**src/rtl/fetch_unit.sv**
```systemverilog
// -----------------------------------------------------------------------------
// fetch_unit
//   Instruction-fetch sequencer in front of a 32x14 single-port word store.
//   It owns the memory's en/wr/address/datain pins.
//   - Idle mode: a loader port writes program words straight into the memory.
//   - Run mode: steps a program counter, reads one word per instruction and
//     presents it downstream on a valid/ready handshake.
//   - A consumed word whose top nibble equals HALT_OP stops fetching.
//
// Ports
//   i_clk, i_rst_n        clock, asynchronous active-low reset
//   i_start               pulse: begin fetching at address 0 (from IDLE/HALTED)
//   i_ld_valid/addr/data  loader write request (served only in IDLE)
//   o_ld_ready            loader write accepted this cycle
//   o_mem_en/wr/addr/     memory control and write data
//   o_mem_datain
//   i_mem_dataout         memory read data
//   o_instr/o_instr_valid fetched word and its valid flag (registered)
//   i_instr_ready         decoder accepts o_instr
//   i_branch_en/addr      next-PC override, sampled only on a handshake
//   o_pc                  address of the word in fetch/hold
//   o_busy                fetching (FETCH, WAIT or HOLD)
//   o_halted              HALT word has been consumed
// -----------------------------------------------------------------------------
module fetch_unit #(
    parameter int         ADDR_W   = 5,
    parameter int         DATA_W   = 14,
    parameter int         READ_LAT = 1,
    parameter logic [3:0] HALT_OP  = 4'hF
) (
    input  logic              i_clk,
    input  logic              i_rst_n,
    input  logic              i_start,
    input  logic              i_ld_valid,
    input  logic [ADDR_W-1:0] i_ld_addr,
    input  logic [DATA_W-1:0] i_ld_data,
    output logic              o_ld_ready,
    output logic              o_mem_en,
    output logic              o_mem_wr,
    output logic [ADDR_W-1:0] o_mem_addr,
    output logic [DATA_W-1:0] o_mem_datain,
    input  logic [DATA_W-1:0] i_mem_dataout,
    output logic [DATA_W-1:0] o_instr,
    output logic              o_instr_valid,
    input  logic              i_instr_ready,
    input  logic              i_branch_en,
    input  logic [ADDR_W-1:0] i_branch_addr,
    output logic [ADDR_W-1:0] o_pc,
    output logic              o_busy,
    output logic              o_halted
);

    // Wait counter wide enough for READ_LAT up to 4 (counts READ_LAT-1 .. 0).
    localparam int                CNT_W    = 3;
    localparam logic [CNT_W-1:0]  CNT_INIT = CNT_W'(READ_LAT - 1);
    localparam logic [CNT_W-1:0]  CNT_ZERO = {CNT_W{1'b0}};
    localparam logic [CNT_W-1:0]  CNT_ONE  = {{(CNT_W-1){1'b0}}, 1'b1};
    localparam logic [ADDR_W-1:0] PC_ZERO  = {ADDR_W{1'b0}};
    localparam logic [ADDR_W-1:0] PC_ONE   = {{(ADDR_W-1){1'b0}}, 1'b1};
    localparam logic [DATA_W-1:0] DATA_ZERO = {DATA_W{1'b0}};

    typedef enum logic [2:0] {
        S_IDLE   = 3'd0,
        S_FETCH  = 3'd1,
        S_WAIT   = 3'd2,
        S_HOLD   = 3'd3,
        S_HALTED = 3'd4
    } state_t;

    state_t            r_state;
    state_t            w_state_nxt;
    logic [ADDR_W-1:0] r_pc;
    logic [ADDR_W-1:0] w_pc_nxt;
    logic [DATA_W-1:0] r_instr;
    logic [DATA_W-1:0] w_instr_nxt;
    logic [CNT_W-1:0]  r_cnt;
    logic [CNT_W-1:0]  w_cnt_nxt;
    logic              r_instr_valid;
    logic              r_busy;
    logic              r_halted;
    logic              w_handshake;
    logic              w_is_halt;

    // instr_valid is only ever set in HOLD, so this is the HOLD handshake.
    assign w_handshake = r_instr_valid & i_instr_ready;
    assign w_is_halt   = (r_instr[DATA_W-1 -: 4] == HALT_OP);

    // Next-state and datapath next values for the fetch sequencer.
    always_comb begin
        w_state_nxt = r_state;
        w_pc_nxt    = r_pc;
        w_instr_nxt = r_instr;
        w_cnt_nxt   = r_cnt;
        case (r_state)
            S_IDLE: begin
                // A pending load takes priority over start.
                if (i_ld_valid) begin
                    w_state_nxt = S_IDLE;
                end else if (i_start) begin
                    w_state_nxt = S_FETCH;
                    w_pc_nxt    = PC_ZERO;
                end else begin
                    w_state_nxt = S_IDLE;
                end
            end
            S_FETCH: begin
                w_state_nxt = S_WAIT;
                w_cnt_nxt   = CNT_INIT;
            end
            S_WAIT: begin
                if (r_cnt == CNT_ZERO) begin
                    w_instr_nxt = i_mem_dataout;
                    w_state_nxt = S_HOLD;
                end else begin
                    w_cnt_nxt = r_cnt - CNT_ONE;
                end
            end
            S_HOLD: begin
                if (w_handshake) begin
                    if (w_is_halt) begin
                        w_state_nxt = S_HALTED;
                    end else begin
                        // Plain ADDR_W-bit add wraps the last address to 0.
                        w_pc_nxt    = i_branch_en ? i_branch_addr : (r_pc + PC_ONE);
                        w_state_nxt = S_FETCH;
                    end
                end else begin
                    w_state_nxt = S_HOLD;
                end
            end
            S_HALTED: begin
                if (i_start) begin
                    w_state_nxt = S_FETCH;
                    w_pc_nxt    = PC_ZERO;
                end else begin
                    w_state_nxt = S_HALTED;
                end
            end
            default: begin
                w_state_nxt = S_IDLE;
                w_pc_nxt    = PC_ZERO;
                w_cnt_nxt   = CNT_ZERO;
                w_instr_nxt = DATA_ZERO;
            end
        endcase
    end

    // Memory pins and loader acknowledge; forced inactive while reset is held
    // so a loader request can never write during reset.
    always_comb begin
        o_ld_ready   = 1'b0;
        o_mem_en     = 1'b0;
        o_mem_wr     = 1'b0;
        o_mem_addr   = r_pc;
        o_mem_datain = DATA_ZERO;
        if (!i_rst_n) begin
            o_ld_ready   = 1'b0;
            o_mem_en     = 1'b0;
            o_mem_wr     = 1'b0;
        end else begin
            case (r_state)
                S_IDLE: begin
                    if (i_ld_valid) begin
                        o_ld_ready   = 1'b1;
                        o_mem_en     = 1'b1;
                        o_mem_wr     = 1'b1;
                        o_mem_addr   = i_ld_addr;
                        o_mem_datain = i_ld_data;
                    end else begin
                        o_ld_ready   = 1'b0;
                    end
                end
                S_FETCH, S_WAIT: begin
                    o_mem_en = 1'b1;
                end
                default: begin
                    o_mem_en = 1'b0;
                end
            endcase
        end
    end

    // State, datapath and status-flag registers.
    always_ff @(posedge i_clk or negedge i_rst_n) begin
        if (!i_rst_n) begin
            r_state       <= S_IDLE;
            r_pc          <= PC_ZERO;
            r_instr       <= DATA_ZERO;
            r_cnt         <= CNT_ZERO;
            r_instr_valid <= 1'b0;
            r_busy        <= 1'b0;
            r_halted      <= 1'b0;
        end else begin
            r_state       <= w_state_nxt;
            r_pc          <= w_pc_nxt;
            r_instr       <= w_instr_nxt;
            r_cnt         <= w_cnt_nxt;
            // Flags follow the next state so they line up with it exactly.
            r_instr_valid <= (w_state_nxt == S_HOLD);
            r_busy        <= (w_state_nxt == S_FETCH) || (w_state_nxt == S_WAIT) ||
                             (w_state_nxt == S_HOLD);
            r_halted      <= (w_state_nxt == S_HALTED);
        end
    end

    assign o_instr       = r_instr;
    assign o_instr_valid = r_instr_valid;
    assign o_pc          = r_pc;
    assign o_busy        = r_busy;
    assign o_halted      = r_halted;

endmodule

```
**config.mk**
```make
export PLATFORM = asap7
export DESIGN_NAME = fetch_unit
export DESIGN_NICKNAME = d
export VERILOG_FILES = /design/src/rtl/fetch_unit.sv
export SDC_FILE = /design/constraint.sdc
export NUM_CORES = 1
export LEC_CHECK = 0
export ABC_AREA = 1
export BUFFER_PORTS_ARGS = -buffer_cell BUFx3_ASAP7_75t_R
export CAP_MARGIN = 20
export CORE_MARGIN = 0.75
export CORE_UTILIZATION = 45
export CORNER = WC
export DETAILED_ROUTE_END_ITERATION = 6
export GPL_TIMING_DRIVEN = 0
export PLACE_DENSITY_LB_ADDON = 0.08
export SLEW_MARGIN = 5
export SYNTH_ARGS = -nofsm -noshare
export SYNTH_HDL_FRONTEND = slang
export SYNTH_SLANG_ARGS = --single-unit
```
**constraint.sdc**
```tcl
# times in ps, capacitances in fF
create_clock -name i_clk -period 470 [get_ports i_clk]
set_input_delay 47 -clock i_clk [delete_from_list [all_inputs] [get_ports i_clk]]
set_output_delay 47 -clock i_clk [all_outputs]
set_load 0.5 [all_outputs]
```
[After elaboration in Yosys (flattened, before gate mapping)]
Index checks and enable logic that the tools add are counted.
Word-level totals
  bits in registers: 28
  latch bits: 0
  bits in writable memories: 0
  memory bits (read-only): 0
  input bits: 44
  memories: 0
Cells by class
  add/subtract/negate cells: 2
  $mul: 0
  div/mod/pow operators: 0
  $lt $le $gt $ge: 0
  equal/unequal tests: 14
  shift operators: 0
  multiplexer cells: 28
  bitwise gates (word level): 4
  reductions and logical operators: 10
Operators with widths (count)
  two-way mux 14 bit: 4
  two-way mux 5 bit: 8
  case mux 14 bit (2 select lines): 1
  case mux 5 bit (4 select lines): 1
  two-way mux 3 bit: 5
  case mux 3 bit (5 select lines): 1
  == test 3 x 2 -> 1 bit (second input constant): 4
  != test 2 bit (second input constant): 5
  == test 3 x 1 -> 1 bit (second input constant): 2
  == test 3 bit (second input constant): 2
  logical NOT 3 bit: 2
  two-way mux 1 bit: 6
  case mux 3 bit (2 select lines): 1
  adder 5 x 1 -> 5 bit (second input constant): 1
  == test 4 bit (second input constant): 1
  AND reduction 2 bit: 2
  AND reduction 4 bit: 1
  OR reduction 4 bit: 1
  NOT 1 bit: 3
  OR reduction 3 bit: 1
  subtractor 3 x 1 -> 3 bit (second input constant): 1
  logical OR 1 bit: 2
  case mux 1 bit (2 select lines): 1
  OR reduction 2 bit: 1
  bitwise AND 1 bit: 1

[Longest topological paths before layout]
Gate-level depths: netlist of run 1.
  word-level depth: 7
  mapped depth: 7

[Worst setup path before layout of run 1]
Ideal clock, no wire load.
  path kind: register -> output
  start point: reg r_state[0]
  end point: out o_mem_addr[0]
  arrival time: 316.6 ps
  slack: 106.4 ps
  stages on the path, launching flop included: 6
  buffers on the path: 1
  path through: DFFASRHQNx1 NAND2x1 NOR2x1 BUFx2 AND3x1 AO21x1
Between the ends
  word-level cells in the longest chain between the ends: 3
Ends and longest elaborated chain
  start: declaration: line 70  | state_t r_state;
  start signal: assignment: line 194  | r_state <= w_state_nxt;
  logical NOT 3 bit: line 161  | case (r_state)
  two-way mux 5 bit: line 161
  two-way mux 5 bit: line 156  | if (!i_rst_n) begin
  end: declaration: line 40  | output logic [ADDR_W-1:0] o_mem_addr,
Every way passes these cells.

==> results.yml, run 1 <==
grt:
  m2_usage_pct: 19.0
  grt_usage_pct: 8.29
  grtUsagem3_pct: 16.1
  grt_pass1_vias: 2220
  use_m4_pct: 2.91
  grt.overflow.total: 0
  grt_pass1_wl_um: 961
  top_usage_layer: "M2"
  grt_start_max_net_pins: 25
finish:
  diodes: 0
  fin_nets: 398
  drive_gt1_share_pct: 43.9
  postLayoutCellArea_sq_um: 40.2
  area_growth_pct: 45.1
  instances_no_fill: 409
synth:
  ys.warnings.count: 1
  synth_seq_cells: 27
  synth_seq_area_share_pct: 36.9
  synth_xor_area_share_pct: 1.16
  synth_compound_gate_area_share_pct: 17.5
  synth_area_sq_um: 27.7
  syn_avg_cell_area_sq_um: 0.129
  synthSimpleGateAreaFrac_pct: 34.1
  synthAdderAreaFrac_pct: 0
  synthCells: 214
  synth_comb_area_leader: "simple AND/OR/NAND/NOR gates"
  ys_types: 26
route:
  dr.pass1.iters: 3
  vias_per_cell: 5.51
  vias: 2255
  avgRoutedWirePerCell_um: 1.38
  drt_iter0_drc: 23
  wl_um: 564
  ant_nets: 0
  drc_errors: 0
clock_network:
  cts_tree: "done"
  clock-sinks: 27
  cts_max_level: 1
  clock_latency_ps: 74
  numCtsBuffers: 3
  path_clk_slew_ps: 68
  cts_buffer_depth: 2
  cts_root_buf: "BUFx2"
timing:
  min_period_ps: 447
  slew_violations: 0
  skew_ps: 7.14
  finalCritPeriodShare_pct: 95.2
  finalSetupViolCount: 0
  setup_tns_ps: 0
  worst_pin_slew_ps: 162
  slew_headroom_pct: 49.5
  max_clock_freq_mhz: 2240
  report.final.hold_viol_count: 0
  grt_setup_unrepaired: "no"
placement:
  place_area_sq_um: 38.1
  dpl.hpwl_um: 442
  dp.cells: 383
  io_buffers: 87
  gp_congestion: 0.545
min_path:
  hold_end: "o_pc[3]"
  hold_path.class: "input port to flop"
  hp-start: "i_branch_addr[3]"
  holdPathStages: 4
worst_setup_path:
  critical_path_class: "flop to primary output"
  ff2ff_setup_slack_ps: 61
  critPathMostFrequentCell: "BUFx6f"
  cp_max_fo: 10
  crit_family: "buffers and inverters"
  reg2regPathDepth: 7
  worstReg2RegStart: "r_state[0]"
  regToRegEndpoint: "o_instr[4]"
  end_kind: "primary output"
  cp_slowest_cell: "DFFASRHQNx1"
  max_stage_delay_ps: 106
  cp.arrival_ps: 400
  crit_start: "o_halted"
  startpoint_type: "flop"
  path_buf_inv: 3
  crit_chain: "BUFx6f -> NAND2x2 -> NOR2x1 -> BUFx6f -> AND3x1 -> AO21x1 -> BUFx3"
  critPathRequiredTime_ps: 423
flow_run:
  maxCapViolCount: 0
floorplanning:
  die_w_um: 9.35
  pin_count: 88
  coreArea_sq_um: 59.2
  start_util_pct: 46.8
  die_h_um: 9.35
  dieArea_sq_um: 87.3
  rows: 28
power_and_ir_drop:
  total_power_mw: 0.330
  p_leak_nw: 488
  peakVddDrop_v: 0.00245
  powerDensity_nw_per_um2: 8210
status:
  outcome: "finished, final reports clean"
==> repair_timing <==
item                       CTS  global route
setup buffers                2             0
hold endpoints to repair    43             0
hold buffers                20             0
gates cloned                 0             0
gates resized for setup      3             2
setup endpoints to repair   20             6
==> cells in the final DEF (no fill, tap or decap), types with 5 or more instances in the layout <==
| cell | n |
|---|---|
| AND2x2 | 9 |
| AND3x1 | 21 |
| AO21x1 | 13 |
| AOI21x1 | 5 |
| BUFx2 | 31 |
| BUFx3 | 88 |
| DFFASRHQNx1 | 27 |
| INVx1 | 26 |
| NAND2x1 | 38 |
| NAND2x2 | 8 |
| NAND3x1 | 6 |
| NOR2x1 | 8 |
| OAI21x1 | 25 |
| TIEHIx1 | 27 |
==> tightest hold or removal path, cell delays in order <==
cell	delay [ps]
BUFx3	22
NOR2x1	14
AO21x1	24
OAI21x1	13
==> cell families (layout without fill, tap and decap cells) <==
family / Yosys count / after routing
AOI/OAI and AO/OA: 45 / 45
buffers and inverters: 44 / 157
xor gates and xnor gates: 2 / 2
DFF: 27 / 27
other: 1 / 27
and+or+nand+nor: 95 / 95
==> flip-flops by register name (all words and copies together), names as in the netlist <==
name and count:
r_state 2, o_instr_valid 1, r_cnt 3, o_instr 14
o_pc 5, o_busy 1, o_halted 1
==> power breakdown <==
| part | leakage [nW] | switching, mW | internal, mW |
|---|---|---|---|
| Sequential | 55.4 | 0.0109 | 0.0678 |
| Combinational | 429 | 0.127 | 0.102 |
| Clock | 3.77 | 0.0153 | 0.00679 |
==> stage by stage <==
stage | setup slack (ps) | hold WS [ps] | utilization (%)
finish | 22.7 | 8.97 | 67.9
global route | 4.93 | 5.47 | 67.9
CTS | 4.28 | 8.53 | 67.7
detailed placement | 55.3 | 73.2 | 64.3
global placement | 55.6 | 73.1 | 64.3
floorplan | 106 | 18.8 | -
==> Yosys cell counts <==
library cell / count / area share, %
NAND3x1: 6 / 3.5
NOR2x2: 1 / 0.53
AND2x2: 9 / 2.8
XOR2x2: 2 / 1.2
NAND2x2: 6 / 3.2
NAND3x2: 1 / 1.1
OA211x2: 1 / 0.42
BUFx2: 6 / 1.6
AND3x1: 21 / 6.6
NOR2x1: 8 / 2.5
INVx2: 2 / 0.42
TIEHIx1: 1 / 0.16
BUFx12f: 1 / 0.95
NOR3x1: 1 / 0.58
INVx3: 4 / 1.1
BUFx6f: 3 / 1.6
OA21x2: 1 / 0.37
OR3x1: 1 / 0.32
OAI21x1: 25 / 11
AOI21x1: 5 / 2.1
INVx1: 27 / 4.3
BUFx3: 1 / 0.32
DFFASRHQNx1: 27 / 37
AO21x1: 13 / 4.1
NAND2x1: 40 / 13
OR2x2: 1 / 0.32
==> per-layer routing <==
metal  part of all wire, %  routed length, um  vias to the layer above
M1                       -                  -                      922
M2                      39                221                     1177
M3                      46                259                      121
M4                      10                 59                       35
M5                     4.3                 24                        0
M6                       0                  0                        0
M7                       0                  0                        -
==> cell type report <==
cell class	count	area, sq um
Clock buffer	4	0.292
Tap cell	56	1.63
Sequential cell	27	10.2
Timing Repair Buffer	109	9.21
Fill cell	360	19.0
Buffer	11	1.30
Tie cell	27	1.18
Inverter	33	1.60
Multi-Input combinational cell	142	14.7
==> worst max-delay path by stage <==
stage,endpoint,depth (start not counted)
2_1_floorplan,o_mem_addr[0],5
3_3_place_gp,o_mem_addr[3],6
3_5_place_dp,o_mem_addr[2],6
4_1_cts,o_mem_en,6
5_1_grt,o_mem_addr[2],6
6_report,o_mem_addr[4],7
(Power assumes the default switching activity.)
==> run 2, diff against run 1 <==
--- a/config.mk
+++ b/config.mk
@@ -8,12 +8,15 @@
 export ABC_AREA = 1
 export BUFFER_PORTS_ARGS = -buffer_cell BUFx3_ASAP7_75t_R
 export CAP_MARGIN = 20
+export CORE_ASPECT_RATIO = 2
 export CORE_MARGIN = 0.75
 export CORE_UTILIZATION = 45
 export CORNER = WC
+export CTS_CLUSTER_SIZE = 10
 export DETAILED_ROUTE_END_ITERATION = 6
 export GPL_TIMING_DRIVEN = 0
 export PLACE_DENSITY_LB_ADDON = 0.08
+export SKIP_CTS_REPAIR_TIMING = 1
 export SLEW_MARGIN = 5
 export SYNTH_ARGS = -nofsm -noshare
 export SYNTH_HDL_FRONTEND = slang
==> results.yml, run 2 (same netlist as run 1, synthesis figures left out) <==
status:
  outcome: "finished, final reports clean"
finish:
  drive_gt1_share_pct: 43.8
  fin_nets: 397
  instances_no_fill: 432
  fin_util_pct: 68.8
  final_cell_mix: "BUFx3, NAND2x1, DFFASRHQNx1, TIEHIx1"
  postLayoutCellArea_sq_um: 40.9
  diodes: 0
  area_growth_pct: 47.7
  nFillCells: 328
  regArea_sq_um: 10.2
  final_common_cell: "BUFx3"
  largest_reg_flops: 14
  multi_input_area_sq_um: 14.7
placement:
  place_area_sq_um: 38.8
  dpl.hpwl_um: 484
  gp_congestion: 0.511
  io_buffers: 87
  dp.cells: 407
floorplanning:
  coreArea_sq_um: 59.5
  start_util_pct: 46.6
  rows: 40
  die_h_um: 12.6
  pin_count: 88
  die_w_um: 7.05
  dieArea_sq_um: 88.7
worst_setup_path:
  cp_max_fo: 3
  startpoint_type: "flop"
  critical_path_class: "flop to primary output"
  ff2ff_setup_slack_ps: 63
  critPathRequiredTime_ps: 423
  end_kind: "primary output"
  cp.arrival_ps: 403
flow_run:
  maxCapViolCount: 0
route:
  routed-wl-m4_um: 48
  drc_errors: 0
  wl_m3_um: 334
  wl_um: 580
  vias_per_cell: 5.13
  wl_m2_um: 165
  vias: 2218
  avgRoutedWirePerCell_um: 1.34
  dr.pass1.iters: 2
  drt_iter0_drc: 15
  ant_nets: 0
timing:
  skew_ps: 5.33
  slew_headroom_pct: 64.7
  setup_tns_ps: 0
  worst_pin_slew_ps: 113
  slew_violations: 0
  grt_setup_unrepaired: "no"
  finalCritPeriodShare_pct: 95.8
  min_period_ps: 450
  report.final.hold_viol_count: 0
  max_clock_freq_mhz: 2220
  finalSetupViolCount: 0
grt:
  grt.overflow.total: 0
  grt_pass1_vias: 2281
  grt_usage_pct: 8.01
  grt_pass1_wl_um: 943
  grt_start_max_net_pins: 31
clock_network:
  path_clk_slew_ps: 45
  numCtsBuffers: 3
  clock_latency_ps: 81
  cts_tree: "done"
  cts_buffer_depth: 2
  cts_root_buf: "BUFx4"
  cts_max_level: 1
  clock-sinks: 27
power_and_ir_drop:
  powerDensity_nw_per_um2: 8190
  p_leak_nw: 490
  peakVddDrop_v: 0.00488
  total_power_mw: 0.335
min_path:
  hold_path.class: "input port to flop"
run 2: changes by cell type in the layout (fill, tap and decap cells not counted), sizes merged:
cell and change:
BUF -2, INV +1
run 2: power breakdown:
part | switching (mW) | internal (mW)
logic | 0.127 | 0.102
clock network | 0.0173 | 0.00999
registers | 0.0113 | 0.0678
total | 0.155 | 0.180
run 2: critical path, cell delays in order, from the launching register on:
cell,delay (ps)
DFFASRHQNx1,115
BUFx2,50
INVx2,24
NAND3x1,28
NAND2x1,39
OA21x2,41
BUFx3,24
run 2: layout make-up:
class                   count  share of cell area (%)
clock buffers               3                   0.748
clock inverters             1                   0.214
flip-flops and latches     27                    25.0
repair buffers            108                    22.3
well taps                  80                    5.70
tie cells                  27                    2.89
multi-input cells         142                    36.0
inverters                  33                    3.92
plain buffers              11                    3.17
run 2: layer usage:
layer  share of wire (%)  track usage, %
M7                     0               0
M6                     0               0
M5                   5.3            3.69
M4                   8.3            2.36
M3                    58            19.2
M2                    28            13.1
run 2: through the flow:
stage	hold WS, ps	setup slack [ps]
detailed placement	73.0	54.8
floorplan	18.8	106
CTS	-24.5	-42.2
finish	10.1	19.9
global route	8.53	2.17
global placement	71.9	55.1
run 2: worst paths after layout:
check | start | depth (start not counted) | end
hold reg to reg | r_cnt[2] | 1 | r_cnt[2]
setup / recovery | r_state[1] | 6 | o_mem_en
hold / removal | i_branch_addr[3] | 4 | o_pc[3]
setup reg to reg | r_state[0] | 7 | o_instr[1]
min in group asynchronous | i_rst_n | 3 | o_instr[8]
max in group asynchronous | i_rst_n | 4 | o_instr[12]
==> run 3, diff against run 2 <==
--- a/config.mk
+++ b/config.mk
@@ -15,7 +15,7 @@
 export CTS_CLUSTER_SIZE = 10
 export DETAILED_ROUTE_END_ITERATION = 6
 export GPL_TIMING_DRIVEN = 0
-export PLACE_DENSITY_LB_ADDON = 0.08
+export PLACE_DENSITY = 0.75
 export SKIP_CTS_REPAIR_TIMING = 1
 export SLEW_MARGIN = 5
 export SYNTH_ARGS = -nofsm -noshare
==> results.yml, run 3 (same netlist as run 1, synthesis figures left out) <==
route:
  avgRoutedWirePerCell_um: 1.36
  ant_nets: 0
  drt_iter0_drc: 10
  vias_per_cell: 5.23
  vias: 2250
  wl_um: 583
  drc_errors: 0
  dr.pass1.iters: 2
grt:
  grt_start_max_net_pins: 31
  grt.overflow.total: 0
  grt_usage_pct: 8.31
  grt_pass1_vias: 2242
  grt_pass1_wl_um: 980
floorplanning:
  die_h_um: 12.6
  start_util_pct: 46.6
  pin_count: 88
  dieArea_sq_um: 88.7
  rows: 40
  coreArea_sq_um: 59.5
  die_w_um: 7.05
finish:
  drive_gt1_share_pct: 43.4
  final_common_cell: "BUFx3"
  postLayoutCellArea_sq_um: 40.8
  area_growth_pct: 47.1
  nFillCells: 348
  final_cell_mix: "BUFx3, NAND2x1, DFFASRHQNx1, TIEHIx1, INVx1"
  diodes: 0
  fin_nets: 395
  fin_util_pct: 68.5
  largest_reg_flops: 14
worst_setup_path:
  cp_slowest_cell: "DFFASRHQNx1"
  max_stage_delay_ps: 116
  critPathRequiredTime_ps: 423
  crit_chain: "BUFx2 -> INVx2 -> NAND3x1 -> NAND2x1 -> OA21x2 -> BUFx3"
  cp_max_fo: 3
  cp.arrival_ps: 405
  critical_path_class: "flop to primary output"
  end_kind: "primary output"
  startpoint_type: "flop"
clock_network:
  numCtsBuffers: 3
  clock_latency_ps: 78
  cts_max_level: 1
  cts_root_buf: "BUFx4"
  clock-sinks: 27
  path_clk_slew_ps: 39
  cts_tree: "done"
  cts_buffer_depth: 2
timing:
  skew_ps: 5.01
  min_period_ps: 452
  grt_setup_unrepaired: "no"
  slew_headroom_pct: 58.0
  finalSetupViolCount: 0
  slew_violations: 0
  finalCritPeriodShare_pct: 96.1
  report.final.hold_viol_count: 0
  worst_pin_slew_ps: 134
  max_clock_freq_mhz: 2210
power_and_ir_drop:
  p_leak_nw: 487
  powerDensity_nw_per_um2: 8200
  peakVddDrop_v: 0.00452
  total_power_mw: 0.334
status:
  outcome: "finished, final reports clean"
placement:
  dpl.hpwl_um: 486
  place_area_sq_um: 38.8
  gp_congestion: 0.504
  io_buffers: 87
flow_run:
  maxCapViolCount: 0
min_path:
  hold_path.class: "input port to async pin"
[run 3: cell count changes in the layout (fill, tap and decap cells not counted), sizes merged]
cell	delta
BUF	-1
INV	-1
[run 3: worst max-delay path: cells and delay by family (launching register included)]
family | cells | cell delay [ps]
flops | 1 | 116
buf+inv | 3 | 99
simple gates | 2 | 70
compound gates | 1 | 41
[run 3: worst paths after layout]
check                      depth (start not counted)  slack [ps]        startpoint          end
min in group i_clk                                 4          14  i_branch_addr[3]      o_pc[3]
setup reg to reg                                   7          62        r_state[0]  o_instr[12]
max in group asynchronous                          2         432           i_rst_n   o_instr[8]
setup / recovery                                   6          18        r_state[1]     o_mem_en
hold reg to reg                                    1          89          r_cnt[2]     r_cnt[2]
hold / removal                                     2         0.3           i_rst_n   o_instr[4]
[run 3: routing by layer]
| layer | routed length (um) | track usage (%) |
|---|---|---|
| M2 | 180 | 15.3 |
| M4 | 46 | 2.22 |
| M6 | 0 | 0 |
| M5 | 26 | 3.47 |
| M3 | 330 | 19.1 |
| M7 | 0 | 0 |
[run 3: layout make-up]
cell class	instances	area [sq um]	share of cell area, %
multi-input combinational	142	14.7	36.1
sequential	27	10.2	25.1
timing repair buffer	106	9.00	22.1
tap	80	2.33	5.72
inverter	33	1.60	3.94
buffer	11	1.30	3.18
tie	27	1.18	2.90
clock buffer	4	0.379	0.930
[run 3: power by group]
group / leakage, nW / total (mW) / switching, mW / internal (mW)
Clock: 5.89 / 0.0258 / 0.0151 / 0.0107
Combinational: 426 / 0.229 / 0.127 / 0.102
Sequential: 55.4 / 0.0793 / 0.0114 / 0.0679
[run 3: through the flow]
| stage | hold slack [ps] | setup TNS, ps | setup WS [ps] | instances |
|---|---|---|---|---|
| floorplan | 18.8 | 0 | 106 | 240 |
| global route | 2.81 | 0 | 3.89 | 430 |
| finish | 0.319 | 0 | 18.2 | 430 |
| global placement | 73.8 | 0 | 53.2 | 407 |
| detailed placement | 74.1 | 0 | 52.9 | 407 |
| CTS | -21.6 | -303 | -40.9 | 411 |
